`src/rtl/dti_pack.sv`:
```
// Shared DTI CONDIS definitions: field positions, message types, entry states.
package dti_pack;

  localparam int unsigned MSG_TYPE_LSB    = 0;
  localparam int unsigned MSG_TYPE_MSB    = 3;
  localparam int unsigned STATE_BIT       = 4;
  localparam int unsigned TOK_LSB         = 8;
  localparam int unsigned TOK_MSB         = 15;
  localparam int unsigned MAX_TOK_DEFAULT = 16;

  typedef enum logic [1:0] {
    IDLE         = 2'd0,
    CONNECTED    = 2'd1,
    TRANSACTION  = 2'd2,
    DISCONNECTED = 2'd3
  } entry_state_t;

  // TBU -> TCU message types
  typedef enum logic [3:0] {
    DTI_TBU_CONDIS_REQ = 4'h0,
    DTI_TBU_TRANS_REQ  = 4'h2
  } s_msg_type_t;

  // TCU -> TBU message types
  typedef enum logic [3:0] {
    DTI_TBU_CONDIS_ACK = 4'h0,
    DTI_TBU_TRANS_RESP = 4'h2
  } m_msg_type_t;

  typedef struct packed {
    logic [7:0] tok;
    logic [2:0] rsvd;
    logic       state;
    logic [3:0] msg_type;
  } condis_fields_t;

endpackage

```
`src/rtl/dti_condis_mgr_if.sv`:
```
// CONDIS request ingress (per TBU) and shared ack egress stream.
interface dti_condis_mgr_if #(
  parameter int unsigned TBU_NUM       = 2,
  parameter int unsigned TBU_NUM_WIDTH = 6,
  parameter int unsigned DATA_WIDTH    = 80
);
  logic [TBU_NUM-1:0]            s_req_valid;
  logic [TBU_NUM*DATA_WIDTH-1:0] s_req_data;
  logic [TBU_NUM-1:0]            s_req_ready;
  logic                          m_ack_valid;
  logic [DATA_WIDTH-1:0]         m_ack_data;
  logic [TBU_NUM_WIDTH-1:0]      m_ack_dest;
  logic                          m_ack_ready;

  modport slave (
    input  s_req_valid, s_req_data, m_ack_ready,
    output s_req_ready, m_ack_valid, m_ack_data, m_ack_dest
  );

  modport master (
    output s_req_valid, s_req_data, m_ack_ready,
    input  s_req_ready, m_ack_valid, m_ack_data, m_ack_dest
  );
endinterface

```
`src/rtl/dti_rr_arb.sv`:
```
// N-way round-robin arbiter; pointer moves to winner+1 on an enabled grant.
module dti_rr_arb #(
  parameter int unsigned N  = 2,
  parameter int unsigned IW = (N > 1) ? $clog2(N) : 1
) (
  input  logic          clk,
  input  logic          rst_n,
  input  logic [N-1:0]  req_i,
  input  logic          adv_i,
  output logic [N-1:0]  gnt_o,
  output logic [IW-1:0] idx_o
);
  logic [IW-1:0] ptr_q;
  logic          found;
  int unsigned   j;

  // First requester at or after the pointer, wrapping around.
  always_comb begin
    gnt_o = '0;
    idx_o = '0;
    found = 1'b0;
    j     = 0;
    for (int unsigned k = 0; k < N; k++) begin
      j = (32'(ptr_q) + k) % N;
      if (!found && req_i[j]) begin
        found    = 1'b1;
        gnt_o[j] = 1'b1;
        idx_o    = IW'(j);
      end
    end
  end

  // Pointer advances past the winner only when the grant is taken.
  always_ff @(posedge clk or negedge rst_n) begin
    if (!rst_n) begin
      ptr_q <= '0;
    end else if (adv_i && found) begin
      ptr_q <= (32'(idx_o) == N - 1) ? '0 : idx_o + 1'b1;
    end
  end
endmodule

```
`src/rtl/dti_condis_mgr.sv`:
```
// Per-TBU DTI connection manager: arbitrates CONDIS requests, tracks tokens.
module dti_condis_mgr
  import dti_pack::*;
#(
  parameter int unsigned TBU_NUM       = 2,
  parameter int unsigned TBU_NUM_WIDTH = 6,
  parameter int unsigned DATA_WIDTH    = 80,
  parameter int unsigned TOK_WIDTH     = 8,
  parameter int unsigned MAX_TOK       = MAX_TOK_DEFAULT
) (
  input  logic                   clk,
  input  logic                   rst_n,
  dti_condis_mgr_if.slave        condis,
  input  logic [TBU_NUM-1:0]     trans_issue,
  input  logic [TBU_NUM-1:0]     trans_done,
  output logic [2*TBU_NUM-1:0]   tbu_state,
  output logic [TBU_NUM-1:0]     err_pulse
);
  localparam int unsigned IDX_W = (TBU_NUM > 1) ? $clog2(TBU_NUM) : 1;
  localparam int unsigned FLD_W = $bits(condis_fields_t);

  logic [TBU_NUM-1:0]   eligible, gnt, ack_send, req_state;
  logic [TOK_WIDTH-1:0] ack_tok [TBU_NUM];
  logic [IDX_W-1:0]     win_idx;
  logic                 can_accept, new_ack;
  logic [DATA_WIDTH-1:0] ack_beat;

  logic                     ack_valid_q;
  logic [DATA_WIDTH-1:0]    ack_data_q;
  logic [TBU_NUM_WIDTH-1:0] ack_dest_q;

  assign can_accept = !ack_valid_q || condis.m_ack_ready;

  dti_rr_arb #(.N(TBU_NUM), .IW(IDX_W)) u_arb (
    .clk   (clk),
    .rst_n (rst_n),
    .req_i (eligible),
    .adv_i (can_accept),
    .gnt_o (gnt),
    .idx_o (win_idx)
  );

  assign condis.s_req_ready = can_accept ? gnt : '0;

  for (genvar i = 0; i < TBU_NUM; i++) begin : g_tbu
    condis_fields_t       f;
    entry_state_t         st_q, st_d;
    logic [TOK_WIDTH-1:0] cnt_q, cnt_d, gr_q, gr_d, treq, capped;
    logic                 err_q, err_d, is_req, accept, live;
    logic                 unused_bits;

    assign f      = condis.s_req_data[i*DATA_WIDTH +: FLD_W];
    assign unused_bits = ^{f.rsvd, condis.s_req_data[i*DATA_WIDTH+FLD_W +: DATA_WIDTH-FLD_W]};
    assign is_req = (f.msg_type == DTI_TBU_CONDIS_REQ);
    assign accept = condis.s_req_ready[i];
    assign treq   = TOK_WIDTH'(f.tok);
    assign capped = (treq > TOK_WIDTH'(MAX_TOK)) ? TOK_WIDTH'(MAX_TOK) : treq;

    // A disconnect is held back while translations are outstanding.
    assign eligible[i]  = condis.s_req_valid[i] &&
                          !(is_req && !f.state && st_q == TRANSACTION);
    assign ack_send[i]  = is_req;
    assign req_state[i] = f.state;
    assign ack_tok[i]   = (f.state && st_q == IDLE) ? capped : '0;

    // Next state: counter first (pre-accept state), then request handling.
    always_comb begin
      st_d  = st_q;
      cnt_d = cnt_q;
      gr_d  = gr_q;
      err_d = 1'b0;
      live  = (st_q == CONNECTED) || (st_q == TRANSACTION);
      if (!(trans_issue[i] && trans_done[i] && live && cnt_q != '0)) begin
        if (trans_issue[i]) begin
          if (live && cnt_q != gr_q) cnt_d = cnt_d + 1'b1;
          else                       err_d = 1'b1;
        end
        if (trans_done[i]) begin
          if (cnt_q != '0) cnt_d = cnt_d - 1'b1;
          else             err_d = 1'b1;
        end
      end
      if (st_q == CONNECTED && cnt_d != '0)   st_d = TRANSACTION;
      if (st_q == TRANSACTION && cnt_d == '0) st_d = CONNECTED;
      if (st_q == DISCONNECTED) begin
        st_d = IDLE;
        gr_d = '0;
      end
      if (accept) begin
        if (!is_req) begin
          err_d = 1'b1;
        end else if (f.state) begin
          if (st_q == IDLE) begin
            st_d = CONNECTED;
            gr_d = capped;
          end else begin
            err_d = 1'b1;
          end
        end else if (st_q == CONNECTED) begin
          st_d = DISCONNECTED;
        end else begin
          err_d = 1'b1;
        end
      end
    end

    // Per-TBU state, outstanding count, granted tokens and error flag.
    always_ff @(posedge clk or negedge rst_n) begin
      if (!rst_n) begin
        st_q  <= IDLE;
        cnt_q <= '0;
        gr_q  <= '0;
        err_q <= 1'b0;
      end else begin
        st_q  <= st_d;
        cnt_q <= cnt_d;
        gr_q  <= gr_d;
        err_q <= err_d;
      end
    end

    assign tbu_state[2*i +: 2] = st_q;
    assign err_pulse[i]        = err_q;
  end

  assign new_ack = (|condis.s_req_ready) && ack_send[win_idx];

  // Ack beat for the current winner.
  always_comb begin
    ack_beat = '0;
    ack_beat[MSG_TYPE_MSB:MSG_TYPE_LSB] = DTI_TBU_CONDIS_ACK;
    ack_beat[STATE_BIT]                 = req_state[win_idx];
    ack_beat[TOK_MSB:TOK_LSB]           = (TOK_MSB-TOK_LSB+1)'(ack_tok[win_idx]);
  end

  // Single-entry ack register; refills in the same cycle it drains.
  always_ff @(posedge clk or negedge rst_n) begin
    if (!rst_n) begin
      ack_valid_q <= 1'b0;
      ack_data_q  <= '0;
      ack_dest_q  <= '0;
    end else if (can_accept) begin
      ack_valid_q <= new_ack;
      if (new_ack) begin
        ack_data_q <= ack_beat;
        ack_dest_q <= TBU_NUM_WIDTH'(win_idx);
      end
    end
  end

  assign condis.m_ack_valid = ack_valid_q;
  assign condis.m_ack_data  = ack_data_q;
  assign condis.m_ack_dest  = ack_dest_q;
endmodule

```
`src/flat_wrapper.sv`:
```
// flat-port wrapper written by rule: the top's interface ports become plain ports
module dti_condis_mgr_flat import dti_pack::*;
#(
  parameter int unsigned TBU_NUM       = 2,
  parameter int unsigned TBU_NUM_WIDTH = 6,
  parameter int unsigned DATA_WIDTH    = 80,
  parameter int unsigned TOK_WIDTH     = 8,
  parameter int unsigned MAX_TOK       = MAX_TOK_DEFAULT
)
  (clk, rst_n, trans_issue, trans_done, tbu_state, err_pulse, condis_s_req_valid, condis_s_req_data, condis_m_ack_ready, condis_s_req_ready, condis_m_ack_valid, condis_m_ack_data, condis_m_ack_dest);
  dti_condis_mgr_if #(.TBU_NUM(TBU_NUM), .TBU_NUM_WIDTH(TBU_NUM_WIDTH), .DATA_WIDTH(DATA_WIDTH)) condis_i ();
  input  logic clk;
  input  logic rst_n;
  input  logic [TBU_NUM-1:0] trans_issue;
  input  logic [TBU_NUM-1:0] trans_done;
  output logic [2*TBU_NUM-1:0] tbu_state;
  output logic [TBU_NUM-1:0] err_pulse;
  input wire logic [$bits(condis_i.s_req_valid)-1:0] condis_s_req_valid;
  input wire logic [$bits(condis_i.s_req_data)-1:0] condis_s_req_data;
  input wire logic [$bits(condis_i.m_ack_ready)-1:0] condis_m_ack_ready;
  output wire logic [$bits(condis_i.s_req_ready)-1:0] condis_s_req_ready;
  output wire logic [$bits(condis_i.m_ack_valid)-1:0] condis_m_ack_valid;
  output wire logic [$bits(condis_i.m_ack_data)-1:0] condis_m_ack_data;
  output wire logic [$bits(condis_i.m_ack_dest)-1:0] condis_m_ack_dest;
  assign condis_i.s_req_valid = condis_s_req_valid;
  assign condis_i.s_req_data = condis_s_req_data;
  assign condis_i.m_ack_ready = condis_m_ack_ready;
  assign condis_s_req_ready = condis_i.s_req_ready;
  assign condis_m_ack_valid = condis_i.m_ack_valid;
  assign condis_m_ack_data = condis_i.m_ack_data;
  assign condis_m_ack_dest = condis_i.m_ack_dest;
  dti_condis_mgr #(.TBU_NUM(TBU_NUM), .TBU_NUM_WIDTH(TBU_NUM_WIDTH), .DATA_WIDTH(DATA_WIDTH), .TOK_WIDTH(TOK_WIDTH), .MAX_TOK(MAX_TOK)) u_core (.clk(clk), .rst_n(rst_n), .condis(condis_i), .trans_issue(trans_issue), .trans_done(trans_done), .tbu_state(tbu_state), .err_pulse(err_pulse));
endmodule
```
`config.mk`:
```
export PLATFORM = ihp-sg13g2
export DESIGN_NAME = dti_condis_mgr_flat
export DESIGN_NICKNAME = d
export VERILOG_FILES = /design/src/rtl/dti_pack.sv /design/src/rtl/dti_condis_mgr_if.sv /design/src/rtl/dti_rr_arb.sv /design/src/rtl/dti_condis_mgr.sv /design/src/flat_wrapper.sv
export SDC_FILE = /design/constraint.sdc
export NUM_CORES = 1
export LEC_CHECK = 0
export CAP_MARGIN = 10
export CORE_UTILIZATION = 57
export CTS_CLUSTER_SIZE = 8
export DETAILED_ROUTE_END_ITERATION = 10
export DONT_BUFFER_PORTS = 1
export HOLD_SLACK_MARGIN = 0.06
export PLACE_DENSITY = 0.85
export RECOVER_POWER = 25
export REMOVE_ABC_BUFFERS = 1
export SLEW_MARGIN = 15
export SYNTH_ARGS = -nofsm -noshare
export SYNTH_HDL_FRONTEND = slang
export SYNTH_SLANG_ARGS = --single-unit
```
`constraint.sdc`:
```
create_clock -name clk -period 1.66 [get_ports clk]
set_input_delay 0.083 -clock clk [delete_from_list [all_inputs] [get_ports clk]]
set_output_delay 0.083 -clock clk [all_outputs]
set_load 0.05 [all_outputs]
```
* Word level (Yosys, flattened, before mapping)
Index checks and enable logic that the tools add are counted.
** Cells by class
- Bitwise logic cells :: 2
- Div/mod/pow operators :: 0
- Multipliers :: 0
- Order comparisons :: 8
- Shift operators :: 0
- Mux-type cells :: 85
- Equality and inequality tests :: 8
- $add $sub $neg :: 6
- Reductions and logical operators :: 46
** Operators with widths (number)
- two-way mux 8 bit :: 29
- two-way mux 2 bit :: 19
- two-way mux 1 bit :: 35
- nonzero test 8 bit :: 4
- logical AND 1 bit :: 25
- adder 8 x 1 -> 8 bit, second input constant :: 2
- greater-than comparator 8 x 5 -> 1 bit, second input constant :: 2
- logical NOT 8 bit :: 2
- != test 8 bit :: 2
- subtractor 8 x 1 -> 8 bit, second input constant :: 2
- == test 2 bit, second input constant :: 4
- logical NOT 4 bit :: 2
- logical NOT 1 bit :: 6
- < comparator 1 x 2 -> 1 bit, second input constant :: 3
- == test 2 x 1 -> 1 bit, second input constant :: 2
- logical NOT 2 bit :: 2
- logical OR 1 bit :: 3
- adder 1 bit, second input constant :: 2
- demux 1 bit (select 1 bit) :: 2
- greater-or-equal comparator 1 bit, second input constant :: 2
- greater-or-equal comparator 2 bit, second input constant :: 1
- NOT 1 -> 2 bit :: 1
- OR 2 bit :: 1
- AND reduction 2 bit :: 1
- OR reduction 2 bit :: 1
** Word-level totals
- Bits in read-only memories :: 0
- Bits in latches :: 0
- Memories :: 0
- Memory bits (writable) :: 0
- Output and inout bits :: 95
- Register bits :: 50
- Logic and storage cells :: 167
- Input port bits :: 169

* Logic depth before layout (Yosys ltp)
Gate-level depths: netlist of run 1.
- Depth after elaboration :: 19
- Mapped depth :: 10
- Mapped depth without buffers :: 8

* Modules after synthesis
A second synthesis of run 1 with hierarchy kept.
** Unflattened totals
- Cell total of the unflattened synthesis :: 489
- Area total of the unflattened synthesis :: 6705.5 µm²
** Modules (own cells, without submodules)
- dti_condis_mgr :: cells each 480, instances 1, area an instance 6589.4 µm², sequential area each 2253.5 µm²
- dti_rr_arb :: cells each 9, instances 1, area an instance 116.1 µm², sequential area each 49.0 µm²

* Worst setup path after synthesis of run 1
No wires, ideal clock.
- Path kind :: register to register
- From :: reg u_core.g_tbu[1].st_q[0]
- To :: reg u_core.ack_data_q[10], in the netlist u_core.condis.m_ack_data[10]
- Cell stages (with the launch flop) :: 8
- Library setup time :: 123 ps
- Clock period less this slack :: 1930 ps
- Arrival :: 1806 ps
- Required time :: 1537 ps
- Buffers on the path :: 1
- Path slack :: -270 ps
- Path through :: dfrbpq_1 buf_16 nor4_1 nand2b_1 nor3_1 nand2_1 nand2_1 mux2_1
** Between the ends
- Cells in the longest elaborated chain, start to end :: 14
- Elaborated cells on any way between the ends :: 29
- Those cells by class :: 1 x eq/ne; 16 x mux; 2 x bitwise; 10 x reduce/logical
** Ends and longest elaborated chain
- from (decl) :: line dti_condis_mgr.sv:47 : entry_state_t st_q, st_d;
- from (signal assigned) :: line dti_condis_mgr.sv:115 : st_q <= st_d;
- == test 2 bit (*) :: line dti_condis_mgr.sv:61 : !(is_req && !f.state && st_q == TRANSACTION);
- logical AND 1 bit (*) :: line dti_condis_mgr.sv:61
- logical NOT 1 bit (*) :: line dti_condis_mgr.sv:61
- logical AND 1 bit (*) :: line dti_condis_mgr.sv:60 : assign eligible[i] = condis.s_req_valid[i] &&
- two-way mux 1 bit (not written as such) (2 in a row) :: line dti_rr_arb.sv:25 : if (!found && req_i[j]) begin
- two-way mux 1 bit :: line dti_rr_arb.sv:25
- logical NOT 1 bit :: line dti_rr_arb.sv:25
- logical AND 1 bit :: line dti_rr_arb.sv:25
- two-way mux 2 bit (*) :: line dti_rr_arb.sv:25
- two-way mux 2 bit (*) :: line dti_condis_mgr.sv:43 : assign condis.s_req_ready = can_accept ? gnt : '0;
- named net condis_s_req_ready[1] :: line flat_wrapper.sv:21 : output wire logic [$bits(condis_i.s_req_ready)-1:0] condis_s_req_ready;
- OR reduction 2 bit (*) :: line dti_condis_mgr.sv:126 : assign new_ack = (|condis.s_req_ready) && ack_send[win_idx];
- logical AND 1 bit (*) :: line dti_condis_mgr.sv:126
- AND reduction 2 bit (no line) (*)
- to (signal assigned) :: line dti_condis_mgr.sv:145 : ack_data_q <= ack_beat;
- to (decl) :: line dti_condis_mgr.sv:29 : logic [DATA_WIDTH-1:0] ack_data_q;
Mark *: on every way through the listed nets, which the timed path passes. The rest lies on a longest branch. The select of a mux whose other input is x is not followed.
A chain may end at the register's enable or synchronous reset.

* Worst setup path in the final report of run 1
- From :: reg u_core.g_tbu[0].st_q[0]
- To :: reg u_core.g_tbu[0].st_q[1]
** Between the ends
- Cells in the longest elaborated chain, start to end :: 19
- Elaborated cells on any way between the ends :: 41
- Those cells by class :: 1 x add/sub; 3 x eq/ne; 22 x mux; 1 x bitwise; 14 x reduce/logical
** Ends and longest elaborated chain
- from (decl) :: line dti_condis_mgr.sv:47
- from (signal assigned) :: line dti_condis_mgr.sv:115
- == test 2 x 1 -> 1 bit / == test 2 bit (equally long branches)
- logical OR 1 bit :: line dti_condis_mgr.sv:72 : live = (st_q == CONNECTED) || (st_q == TRANSACTION);
- logical AND 1 bit :: line dti_condis_mgr.sv:75 : if (live && cnt_q != gr_q) cnt_d = cnt_d + 1'b1;
- two-way mux 8 bit :: line dti_condis_mgr.sv:75
- two-way mux 8 bit :: line dti_condis_mgr.sv:74 : if (trans_issue[i]) begin
- two-way mux 8 bit :: line dti_condis_mgr.sv:73 : if (!(trans_issue[i] && trans_done[i] && live && cnt_q != '0)) begin
- subtractor 8 x 1 -> 8 bit :: line dti_condis_mgr.sv:79 : if (cnt_q != '0) cnt_d = cnt_d - 1'b1;
- two-way mux 8 bit :: line dti_condis_mgr.sv:79
- (+4 left out)
- two-way mux 2 bit :: line dti_condis_mgr.sv:83 : if (st_q == CONNECTED && cnt_d != '0) st_d = TRANSACTION;
- two-way mux 2 bit :: line dti_condis_mgr.sv:84 : if (st_q == TRANSACTION && cnt_d == '0) st_d = CONNECTED;
- two-way mux 2 bit :: line dti_condis_mgr.sv:85 : if (st_q == DISCONNECTED) begin
- two-way mux 2 bit (on tied branches) :: line dti_condis_mgr.sv:99, dti_condis_mgr.sv:93
- two-way mux 2 bit :: line dti_condis_mgr.sv:92 : end else if (f.state) begin
- two-way mux 2 bit :: line dti_condis_mgr.sv:90 : if (!is_req) begin
- two-way mux 2 bit (*) :: line dti_condis_mgr.sv:89 : if (accept) begin
- named net u_core.g_tbu[0].st_d[1] :: line dti_condis_mgr.sv:47
Marks and branches as above.

==> results.md, run 1 <==
* Status: complete, but fails checks
* Failing checks: setup timing
* Clk network pwr share at roughly 11%
* Clock transition at path regs at approximately 0.050 ns
* Vias in the first global route at around 3200
* Fin crit period at roughly 1.7 ns
* Global-route wire length before repair at 21400 um
* Total power at around 4.1 mW
* Max_cap viols at 0
* Wire length on Metal3 at 6480 um
* Sequential Power Share at between 50% and 60%
* Mapped Avg Cell Area at 13.9 um2
* Share of cells above drive strength 1 at 10.6%
* Routability Congestion at around 0.60
* Final Non-Filler Cells at roughly 550
* WL/cell at roughly 27 um
* Synth warn at 1
* Well-Tap Cells at 0
* Worst endpoint data arrival time at around 1.8 ns
* Power Internal at 2.67 mW
* Kind of critical path: reg2reg
* Slew margin rel. at roughly 85%
* Number of synthesized register bits at 47
* Dpl cells at between 400 and 500
* CTS Buffer Depth at 2
* Largest area contributor in the netlist: dfrbpq_1
* Starting Density at roughly three fifths
* Worst path cell trace: xor2_1, buf_1, a21oi_1, buf_1, nand3_1, o21ai_1, mux2_1, and4_2, nand3_1, a21o_1
* Top Ports at between 200 and 300
* Core region area at between 10000 and 15000 um2
* GRT Total Usage at between 9 and 10%
* WL Metal2 at roughly 7300 um
* Pre-CTS setup slack at -0.0948 ns
* Top cell type's share of synthesized area at 36.7%
* Synth cell types at 35
* Max VDD drop at 7.43 mV
* Die area at approximately 20000 um2
* Final Max Tran Viols at 0
* Layout net count at about 720
* Core Util, Final at roughly two thirds
* Comb power frac at between 30% and 40%
* Area contributors post-synth: dfrbpq_1, buf_1, xor2_1
* I/O Buffers at 0
* Critical path buffers and inverters at 2
* Worst Max-Slew Pin Slew at around 0.38 ns
* Fin crit share at 101%
* Root Buffer: buf_4
* Chip height at roughly 140 um
* Post-synth top cells: buf_1, dfrbpq_1, inv_1, a21oi_1, o21ai_1
* Core Rows at 27
* DRT Pass-1 Iters at 5
* Post-route ant nets at 0
* Switch Pwr at roughly 1.4 mW
* Register area share after synthesis at 36.7%
* Hold crit path type: in2reg
* Startpoint types: register
* Clock skew at approximately 0.0094 ns
* Worst setup EP type: register
* Synth Instances at 450
* CTS tree: built
* Global route overflow at 0
* Worst-path fanout max at 4
* Clock Latency Late Sink at 0.24 ns
* Dpl hpwl at 10800 um
* Main synth FF type: dfrbpq_1
* Via density at 6.25
* PD cells at 563 nW/um2
* Post-Syn Area at 6270 um2
* Max Freq at 595 MHz
* DIE WIDTH at 140 um
* 1st-iter DRT viols at roughly 370
* Crit path largest cell delay at ~0.22 ns
* Final hold viol count at 0
* Max-fanout violation count at 0
* Setup Viol. Count Final at 1
* Final WL at ~15000 um
* DR vias at between 3000 and 4000
* DRC violations left at 0
* TritonCTS buffer count at 9
* Fin worst setup slack at -0.0211 ns
* # clock sinks at between 40 and 50
* Initial antenna violation count at 0
* Req. time, crit path at 1.79 ns
* RSZ-0062 raised after global routing: yes
* Top-count cell post-synth: buf_1
* Largest net degree at the start of global routing at 48
* Cell family with most CP delay: simple AND/OR/NAND/NOR gates
* LEAKAGE at 247 nW
* Slowest cell on crit path: and4_2
* CTS H-tree depth at 3
* Antenna cells at 0
* WL Metal4 at between 800 and 900 um
* Switching Fraction at roughly a third
* Area growth syn-to-layout at 16.2%
logic make-up after synthesis:
logic type	Yosys count	synth area share, %
and+or+nand+nor	161	25.8
AOI/OAI and AO/OA	84	14.2
muxes	9	2.66
DFF	47	36.7
other	1	0.116
buffers and inverters	126	15.3
xor gates and xnor gates	22	5.10
final cells by class:
type,count,area (um2)
timing repair buffer,99,973
sequential,47,2320
fill,518,3350
clock buffer,9,131
inverter,35,191
tie,79,573
multi-input combinational,276,3100
clock inverter,1,5.44
registers in the layout, summed over array words and instances (netlist names):
name,cells
u_core.condis.m_ack_data,6
u_core.condis.m_ack_dest,1
u_core.condis.m_ack_valid,1
u_core.g_tbu.cnt_q,16
u_core.g_tbu.err_q,2
u_core.g_tbu.gr_q,16
u_core.g_tbu.st_q,4
u_core.u_arb.ptr_q,1
worst min-delay path, cell delays in order:
cell and delay (ns):
nand3_1 0.04, o21ai_1 0.05, mux2_1 0.11
layer usage:
layer / vias to the layer above / share of wire (%) / GRT usage (%)
Metal5: - / 0.10 / 0
Metal4: 4 / 5.8 / 0.453
Metal3: 188 / 44 / 15.1
Metal2: 1578 / 50 / 24.0
Metal1: 1643 / - / -
through the flow:
stage	hold WS (ns)	area [um2]	setup TNS (ns)
after floorplan	0.180	6060	-2.22
after global placement	0.196	6490	-0.00940
after detailed placement	0.201	6490	-0.333
after CTS	0.0622	7010	0
after global routing	0.0747	7280	-0.358
final	0.0828	7280	-0.0211
path summary, 6_finish.rpt:
kind,from,end,slack (ns),depth (start not counted)
max in group asynchronous,rst_n,u_core.g_tbu[1].gr_q[3],0.55,4
setup / recovery,u_core.g_tbu[0].st_q[0],u_core.g_tbu[0].st_q[1],-0.02,10
setup reg to reg,u_core.g_tbu[0].st_q[0],u_core.g_tbu[0].st_q[1],-0.02,10
hold reg to reg,u_core.g_tbu[1].gr_q[7],u_core.g_tbu[1].gr_q[7],0.29,1
min in group asynchronous,rst_n,u_core.g_tbu[0].gr_q[3],0.54,2
hold / removal,condis_s_req_data[90],u_core.condis.m_ack_data[10],0.08,3
power groups by stage:
stage	Sequential, mW	Combinational (mW)	Clock [mW]
final	2.06	1.60	0.447
after global placement	2.05	1.35	0
after detailed placement	2.06	1.39	0
after CTS	2.05	1.47	0.452
after floorplan	2.16	0.882	0
after global routing	2.08	1.73	0.500
placed cells by master, fill, tap and decap left out:
cell type and instances:
xnor2_1 2, nand2_2 2, dfrbpq_1 40, nand3b_1 3, buf_4 15, nand3_1 19
and4_1 4, and2_1 20, buf_8 1, buf_1 61, nor3_2 1, mux2_1 7
tielo 79, a21oi_1 21, and3_1 6, buf_2 12, inv_1 36, a221oi_1 8
a21oi_2 4, a21o_1 13, or3_1 5, dlygate4sd3_1 19, nor4_1 3, nor2_1 16
nor3_1 12, dfrbpq_2 7, nand2_1 20, nand2b_1 6, and4_2 1, a22oi_1 15
nor2b_1 8, nor4_2 13, xor2_1 20, or2_1 6, or4_1 6, nand4_1 10
mux2_2 2, o21ai_1 23
what timing repair did:
item / CTS / global route
hold buffers: 17 / 2
setup buffers: 7 / 11
gates resized for setup: 10 / 18
endpoints found under the setup margin: 16 / 22
endpoints found under the hold margin: 63 / 1
pin swaps: 6 / 16
Note: power is estimated with default switching activity, not from simulation.
==> run 2: changes to the inputs <==
--- a/config.mk
+++ b/config.mk
@@ -14,6 +14,7 @@
 export PLACE_DENSITY = 0.85
 export RECOVER_POWER = 25
 export REMOVE_ABC_BUFFERS = 1
+export SETUP_SLACK_MARGIN = 0.1
 export SLEW_MARGIN = 15
 export SYNTH_ARGS = -nofsm -noshare
 export SYNTH_HDL_FRONTEND = slang
==> run 2 against run 1 <==
Against the previous run:
- the run still ends with setup timing unresolved
- via count rose by 0.70%
- power is 2.7% higher
- cell area grew 2.2%
- sequential share of layout area is 0.70 points lower
- worst hold slack lost 0.022 ns
- critical path type unchanged
- largest cell class unchanged
- largest power group unchanged
==> results.md, run 2 (synthesized netlist as in run 1, its figures left out) <==
* Status: complete, but fails checks
* Failing checks: setup timing
* Final WL at 15100 um (+2.8%)
* Layout net count at 728 (+1.7%)
* Fin worst setup slack at -0.00210 ns (+0.0190 ns)
* Sequential Power Share at 48.9% (-1.3 points)
* Max-fanout violation count at 0 (unchanged)
* Slew margin rel. at 86.3% (+1.6 points)
* Largest net degree at the start of global routing at 48 (unchanged)
* Slowest cell on crit path: and4_2
* DRC violations left at 0 (unchanged)
* GRT Total Usage at 9.92% (+0.30 points)
* 1st-iter DRT viols at 385 (+4.6%)
* DIE WIDTH at 140 um (unchanged)
* R2R Path Start: u_core.g_tbu[0].cnt_q[3]
* Max_cap viols at 0 (unchanged)
* Pre-CTS setup slack at -0.0948 ns (unchanged)
* DR vias at 3437 (+0.70%)
* Hold path cells at 3 (unchanged)
* Worst path cell trace: buf_2, and4_1, nand4_1, a21oi_2, buf_1, a21oi_1, mux2_1, and4_2, nand3_1, a21o_1
* Via density at 6.16 (-1.5%)
* Max Freq at 602 MHz (+1.1%)
* PD cells at 566 nW/um2 (+0.50%)
* Area post-placement at 6490 um2 (unchanged)
* Max VDD drop at 7.52 mV (+1.2%)
* Most frequent cells in the layout: tielo, buf_1, dfrbpq_1, inv_1, o21ai_1
* Top Ports at 264 (unchanged)
* Final hold viol count at 0 (unchanged)
* Startpoint types: register
* Global route overflow at 0 (unchanged)
* Setup Viol. Count Final at 1 (unchanged)
* Core Rows at 27 (unchanged)
* Chip height at 140 um (unchanged)
* Setup TNS at -0.00210 ns (+0.0190 ns)
* WHS Endpoint: u_core.g_tbu[0].st_q[0]
* Clock transition at path regs at 0.05 ns (about the same)
* Comb power frac at 40.6% (+1.7 points)
* Share of cells above drive strength 1 at 12.4% (+1.7 points)
* Power Internal at 2.73 mW (+2.4%)
* Switch Pwr at 1.48 mW (+3.4%)
* Sequential cell area at 2320 um2 (unchanged)
* I/O Buffers at 0 (unchanged)
* Footprint of the multi-input gates at 3120 um2 (+0.70%)
* Die area at 19600 um2 (unchanged)
* DRT Pass-1 Iters at 5 (unchanged)
* Most common cell after layout, fill and taps aside: tielo
* Worst setup EP type: register
* Hold_sp: condis_s_req_data[4]
* Reg-to-reg slack, setup at -0.002 ns (+0.02 ns)
* TritonCTS buffer count at 9 (unchanged)
* CTS H-tree depth at 3 (unchanged)
* Root Buffer: buf_4
* LEAKAGE at 241 nW (-2.2%)
* Area growth syn-to-layout at 18.8%
* CTS tree: built
* Req. time, crit path at 1.78 ns (about the same)
* Core region area at 10600 um2 (unchanged)
* Starting Density at 59.0% (unchanged)
* Global-route wire length before repair at 22000 um (+2.8%)
* Clock skew at 0.00882 ns (-0.000535 ns)
* Dpl cells at 492 (unchanged)
* FILL cells at 497 (-4.1%)
* Vias in the first global route at 3289 (+3.1%)
* RSZ-0062 raised after global routing: yes
* Worst Max-Slew Pin Slew at 0.343 ns (-0.0396 ns)
* Post-route ant nets at 0 (unchanged)
* Hold crit path type: in2reg
* Well-Tap Cells at 0 (unchanged)
* WL/cell at 27.1 um (+0.61%)
* Post-layout instance area at 7450 um2 (+2.2%)
* Dpl hpwl at 10800 um (unchanged)
* Fin crit share at 100% (-1.1 points)
* Antenna cells at 0 (unchanged)
* Routability Congestion at 0.595 (unchanged)
* Worst-path fanout max at 5 (+1)
* Kind of critical path: reg2reg
* FF-to-FF End: u_core.g_tbu[0].st_q[1]
* Clk network pwr share at 10.5% (-0.4 points)
* Final Non-Filler Cells at 558 (+2.2%)
* Clock Latency Late Sink at 0.24 ns (about the same)
* Worst endpoint data arrival time at 1.78 ns (-0.03 ns)
* R2R depth at 10 (unchanged)
* Initial antenna violation count at 0 (unchanged)
* CTS Buffer Depth at 2 (unchanged)
* Switching Fraction at 35.2% (+0.21 points)
* Final Max Tran Viols at 0 (unchanged)
* Crit path largest cell delay at 0.21 ns (about the same)
* # clock sinks at 47 (unchanged)
* Fin crit period at 1.66 ns (-0.0190 ns)
[run 2: per-layer routing]
layer	up-vias	track usage (%)	wire, um
Metal5	-	0	55
Metal2	1568	24.3	7520
Metal4	6	1.14	993
Metal3	197	15.4	6540
Metal1	1666	-	-
[run 2: worst max path at each step]
stage | startpoint | endpoint | depth (start not counted)
after floorplan | u_core.g_tbu[1].st_q[0] | u_core.condis.m_ack_data[10] | 6
after global routing | u_core.g_tbu[0].cnt_q[0] | u_core.g_tbu[0].st_q[1] | 9
after detailed placement | u_core.g_tbu[0].gr_q[1] | u_core.g_tbu[0].st_q[1] | 9
final | u_core.g_tbu[0].cnt_q[3] | u_core.g_tbu[0].st_q[1] | 10
after global placement | u_core.g_tbu[0].gr_q[3] | u_core.g_tbu[0].st_q[1] | 8
after CTS | u_core.g_tbu[0].gr_q[5] | u_core.g_tbu[0].st_q[1] | 10
[run 2: final cells by class]
type                       count  area share, %
multi-input combinational    276           41.9
tie                           79           7.70
sequential                    47           31.1
inverter                      35           2.56
timing repair buffer         111           15.0
clock inverter                 1         0.0731
clock buffer                   9           1.75
[run 2: repair_timing]
| action | CTS | global route |
|---|---|---|
| hold buffers | 17 | 2 |
| setup buffers | 20 | 10 |
| pin swaps | 18 | 17 |
| hold endpoints to repair | 63 | 1 |
| setup endpoints to repair | 26 | 20 |
| gates resized for setup | 23 | 20 |
[run 2: critical path: cells and delay by family, from the launching register on]
kind	cells	cell delay [ns]
compound gates	3	0.34
buf+inv	2	0.22
flops	1	0.20
mux	1	0.16
simple gates	4	0.62
[run 2: power groups by stage]
stage | logic [mW] | clock network (mW) | registers (mW)
finish | 1.71 | 0.443 | 2.06
global route | 1.85 | 0.501 | 2.08
CTS | 1.56 | 0.452 | 2.05
detailed placement | 1.39 | 0 | 2.06
global placement | 1.35 | 0 | 2.05
floorplan | 0.882 | 0 | 2.16
[run 2: stage by stage]
stage          hold slack (ns)  total power, mW  util (%)
2_1_floorplan            0.180             3.04         -
3_3_place_gp             0.196             3.40      61.0
3_5_place_dp             0.201             3.45      61.0
4_1_cts                 0.0622             4.06      67.8
5_1_grt                 0.0646             4.43      70.0
6_report                0.0606             4.21      70.0
==> run 3: changes to the inputs <==
--- a/config.mk
+++ b/config.mk
@@ -5,6 +5,7 @@
 export SDC_FILE = /design/constraint.sdc
 export NUM_CORES = 1
 export LEC_CHECK = 0
+export ABC_AREA = 1
 export CAP_MARGIN = 10
 export CORE_UTILIZATION = 57
 export CTS_CLUSTER_SIZE = 8
==> run 3 against run 2 <==
Against the previous run:
- largest cell class unchanged
- utilization is 5.8 points higher
- the run still ends with setup timing unresolved
- power is 21% higher
- critical path depth is 11 higher
- synthesized cell count is 13% higher
==> results.md, run 3 <==
* Well-Tap Cells at 0 (unchanged)
* Starting Density at 60.4% (+1.5 points)
* Kind of critical path: reg2reg
* Core Util, Final at 75.8% (+5.8 points)
* Dpl hpwl at 10400 um (-3.6%)
* Post-route ant nets at 0 (unchanged)
* Hold crit path type: in2reg
* Routability Congestion at 0.612 (+2.8%)
* Top-count cell post-synth: nand2_1
* Die area at 19200 um2 (-2.0%)
* DIE WIDTH at 138 um (-1.0%)
* Clock skew at 0.00583 ns (-0.00299 ns)
* Global-route wire length before repair at 21200 um (-3.6%)
* Most common cell after layout, fill and taps aside: buf_1
* Share of cells above drive strength 1 at 18.5% (+6.1 points)
* Root Buffer: buf_4
* Max-fanout violation count at 0 (unchanged)
* Largest net degree at the start of global routing at 48 (unchanged)
* Area contributors post-synth: dfrbpq_1, nand2_1, buf_1
* Synth warn at 1 (unchanged)
* I/O Buffers at 0 (unchanged)
* Max Freq at 503 MHz (-16%)
* Clock transition at path regs at 0.05 ns (about the same)
* Worst setup EP type: register
* Critical path buffers and inverters at 3 (+1)
* Metal2 Track Usage GR at 24.5% (+0.26 points)
* Startpoint types: register
* Fin crit period at 1.99 ns (+0.325 ns)
* Worst Max-Slew Pin Slew at 0.392 ns (+0.0486 ns)
* Fin worst setup slack at -0.327 ns (-0.325 ns)
* Layout net count at 820 (+13%)
* Req. time, crit path at 1.78 ns (about the same)
* Number of synthesized register bits at 47 (unchanged)
* Slowest cell on crit path: nand3_1
* Antenna cells at 0 (unchanged)
* DRC violations left at 0 (unchanged)
* DRT Pass-1 Iters at 5 (unchanged)
* DR vias at 3719 (+8.2%)
* Synth cell types at 28 (-20%)
* Chip height at 138 um (-1.0%)
* GR peak layer: Metal2
* CTS H-tree depth at 3 (unchanged)
* Max_cap viols at 0 (unchanged)
* Final Max Tran Viols at 0 (unchanged)
* Metal3 Track Usage GR at 15.0% (-0.42 points)
* Setup Viol. Count Final at 9 (+8)
* Initial antenna violation count at 0 (unchanged)
* Largest area contributor in the netlist: dfrbpq_1
* Post-Syn Area at 6100 um2 (-2.7%)
* LEAKAGE at 211 nW (-13%)
* PD cells at 664 nW/um2 (+17%)
* Failing checks: setup timing
* Slew margin rel. at 84.4% (-1.9 points)
* Area growth syn-to-layout at 25.5%
* Most frequent cells in the layout: buf_1, nand2_1, tielo, inv_1, nand2_2
* GRT Total Usage at 9.63% (-0.29 points)
* Worst-path fanout max at 3 (-2)
* RSZ-0062 raised after global routing: yes
* Main synth FF type: dfrbpq_1
* Fin crit share at 120% (+20 points)
* Crit-path most repeated cell: nand2_1
* Core Rows at 26 (-3.7%)
* Vias in the first global route at 3302 (+0.40%)
* Pre-CTS setup slack at -0.209 ns (-0.115 ns)
* Clock Latency Late Sink at 0.23 ns (about the same)
* CTS Buffer Depth at 2 (unchanged)
* Total power at 5.08 mW (+21%)
* Crit path largest cell delay at 0.22 ns (about the same)
* Cell family with most CP delay: simple AND/OR/NAND/NOR gates
* Max VDD drop at 7.52 mV (about the same)
* WL/cell at 25.1 um (-7.4%)
* Core region area at 10100 um2 (-5.0%)
* Worst path cell trace: xnor2_1, nor3_2, nand3_1, nor2_2, inv_2, nand2_2, inv_2, buf_1, nand2_1, nand2_1, nand2_1, nand2_1, nor2_2, nand2_1, nor2_2, nand2_1, nor2_2, nand2_2, nand2_2, nand2_2, nand2_2
* Metal4 usage in global routing at 0.145% (-1.0 points)
* CTS tree: built
* Top Ports at 264 (unchanged)
* Post-synth top cells: nand2_1, buf_1, inv_1, dfrbpq_1, nor2_1
* Register area share after synthesis at 37.8% (+1.0 points)
* Global route overflow at 0 (unchanged)
* Via density at 5.72 (-7.1%)
* Final WL at 16300 um (+7.9%)
* Final hold viol count at 0 (unchanged)
* Top cell type's share of synthesized area at 37.8% (+1.0 points)
* TritonCTS buffer count at 9 (unchanged)
* Status: complete, but fails checks
* Worst endpoint data arrival time at 2.10 ns (+0.32 ns)
* # clock sinks at 47 (unchanged)
* Mapped Avg Cell Area at 12.0 um2 (-14%)
* 1st-iter DRT viols at 376 (-2.3%)
* Synth Instances at 508 (+13%)
[run 3: changes by cell type after synthesis, sizes merged, moves of 6 or more]
cell	previous run	this run
nor4	16	5
xor2	20	2
nor2	16	39
inv	35	72
a22oi	15	1
a221oi	8	0
buf	91	83
mux2	9	2
nand2	22	116
and2	20	1
xnor2	2	29
or4	6	0
a21o	13	2
[run 3: worst register-to-register path, stage delays in order (launching register included)]
cell,delay (ns)
dfrbpq_2,0.20
xnor2_1,0.12
nor3_2,0.14
nand3_1,0.22
nor2_2,0.17
inv_2,0.05
nand2_2,0.04
inv_2,0.05
buf_1,0.07
nand2_1,0.04
nand2_1,0.06
nand2_1,0.04
nand2_1,0.09
nor2_2,0.07
nand2_1,0.07
nor2_2,0.07
nand2_1,0.09
nor2_2,0.08
nand2_2,0.08
nand2_2,0.05
nand2_2,0.05
nand2_2,0.03
[run 3: area by class of cell]
cell class	instances	area, um2
multi-input combinational	305	3000
fill	391	2440
sequential	47	2330
timing repair buffer	137	1200
tie	79	573
inverter	72	414
clock buffer	9	131
clock inverter	1	5.44
[run 3: per-stage QoR]
step                TNS (ns)  hold WS [ns]  cells  cell area (um2)
floorplan              -6.91         0.180    503             6060
global placement      -0.291         0.197    596             6740
detailed placement     -1.31         0.200    596             6740
CTS                   -0.530        0.0631    626             7220
global route           -3.41        0.0731    650             7650
finish                 -1.77        0.0811    650             7650
[run 3: what timing repair did]
item,4_1_cts,5_1_grt
gates resized for setup,32,67
hold endpoints to repair,58,0
hold buffers,11,0
pin swaps,23,43
setup endpoints to repair,33,37
setup buffers,9,15
[run 3: worst paths after layout]
path	slack (ns)	start	endpoint	cells after the start
min in group asynchronous	0.50	rst_n	u_core.g_tbu[1].gr_q[4]	2
max reg2reg	-0.33	u_core.g_tbu[0].st_q[1]	u_core.g_tbu[0].st_q[0]	21
max	-0.33	u_core.g_tbu[0].st_q[1]	u_core.g_tbu[0].st_q[0]	21
min reg2reg	0.30	u_core.g_tbu[0].gr_q[6]	u_core.g_tbu[0].gr_q[6]	1
min	0.08	trans_done[0]	u_core.g_tbu[0].err_q	3
max in group asynchronous	0.62	rst_n	u_core.g_tbu[0].err_q	4
[run 3: cells by family (layout without fill, tap and decap cells)]
logic type / count (synthesis) / count (layout) / synth area share [%]
AO/OA/AOI/OAI: 48 / 48 / 7.47
multiplexers: 2 / 2 / 0.595
flip-flops: 47 / 47 / 37.8
other: 1 / 79 / 0.119
XOR/XNOR: 31 / 31 / 7.38
AND/OR/NAND/NOR: 224 / 224 / 30.3
buffers and inverters: 155 / 219 / 16.4
[run 3: power breakdown]
| part | total, mW | switching [mW] | internal [mW] |
|---|---|---|---|
| Sequential | 2.25 | 0.230 | 2.02 |
| Clock | 0.455 | 0.253 | 0.201 |
| Combinational | 2.38 | 1.46 | 0.918 |
| Total | 5.08 | 1.94 | 3.14 |
[run 3: metal layers]
layer   routed length, um  vias to the layer above  share of wire, %
Metal5                 36                        -              0.22
Metal3               6720                      249                41
Metal4               1530                       11               9.4
Metal2               8010                     1706                49
Metal1                  -                     1753                 -
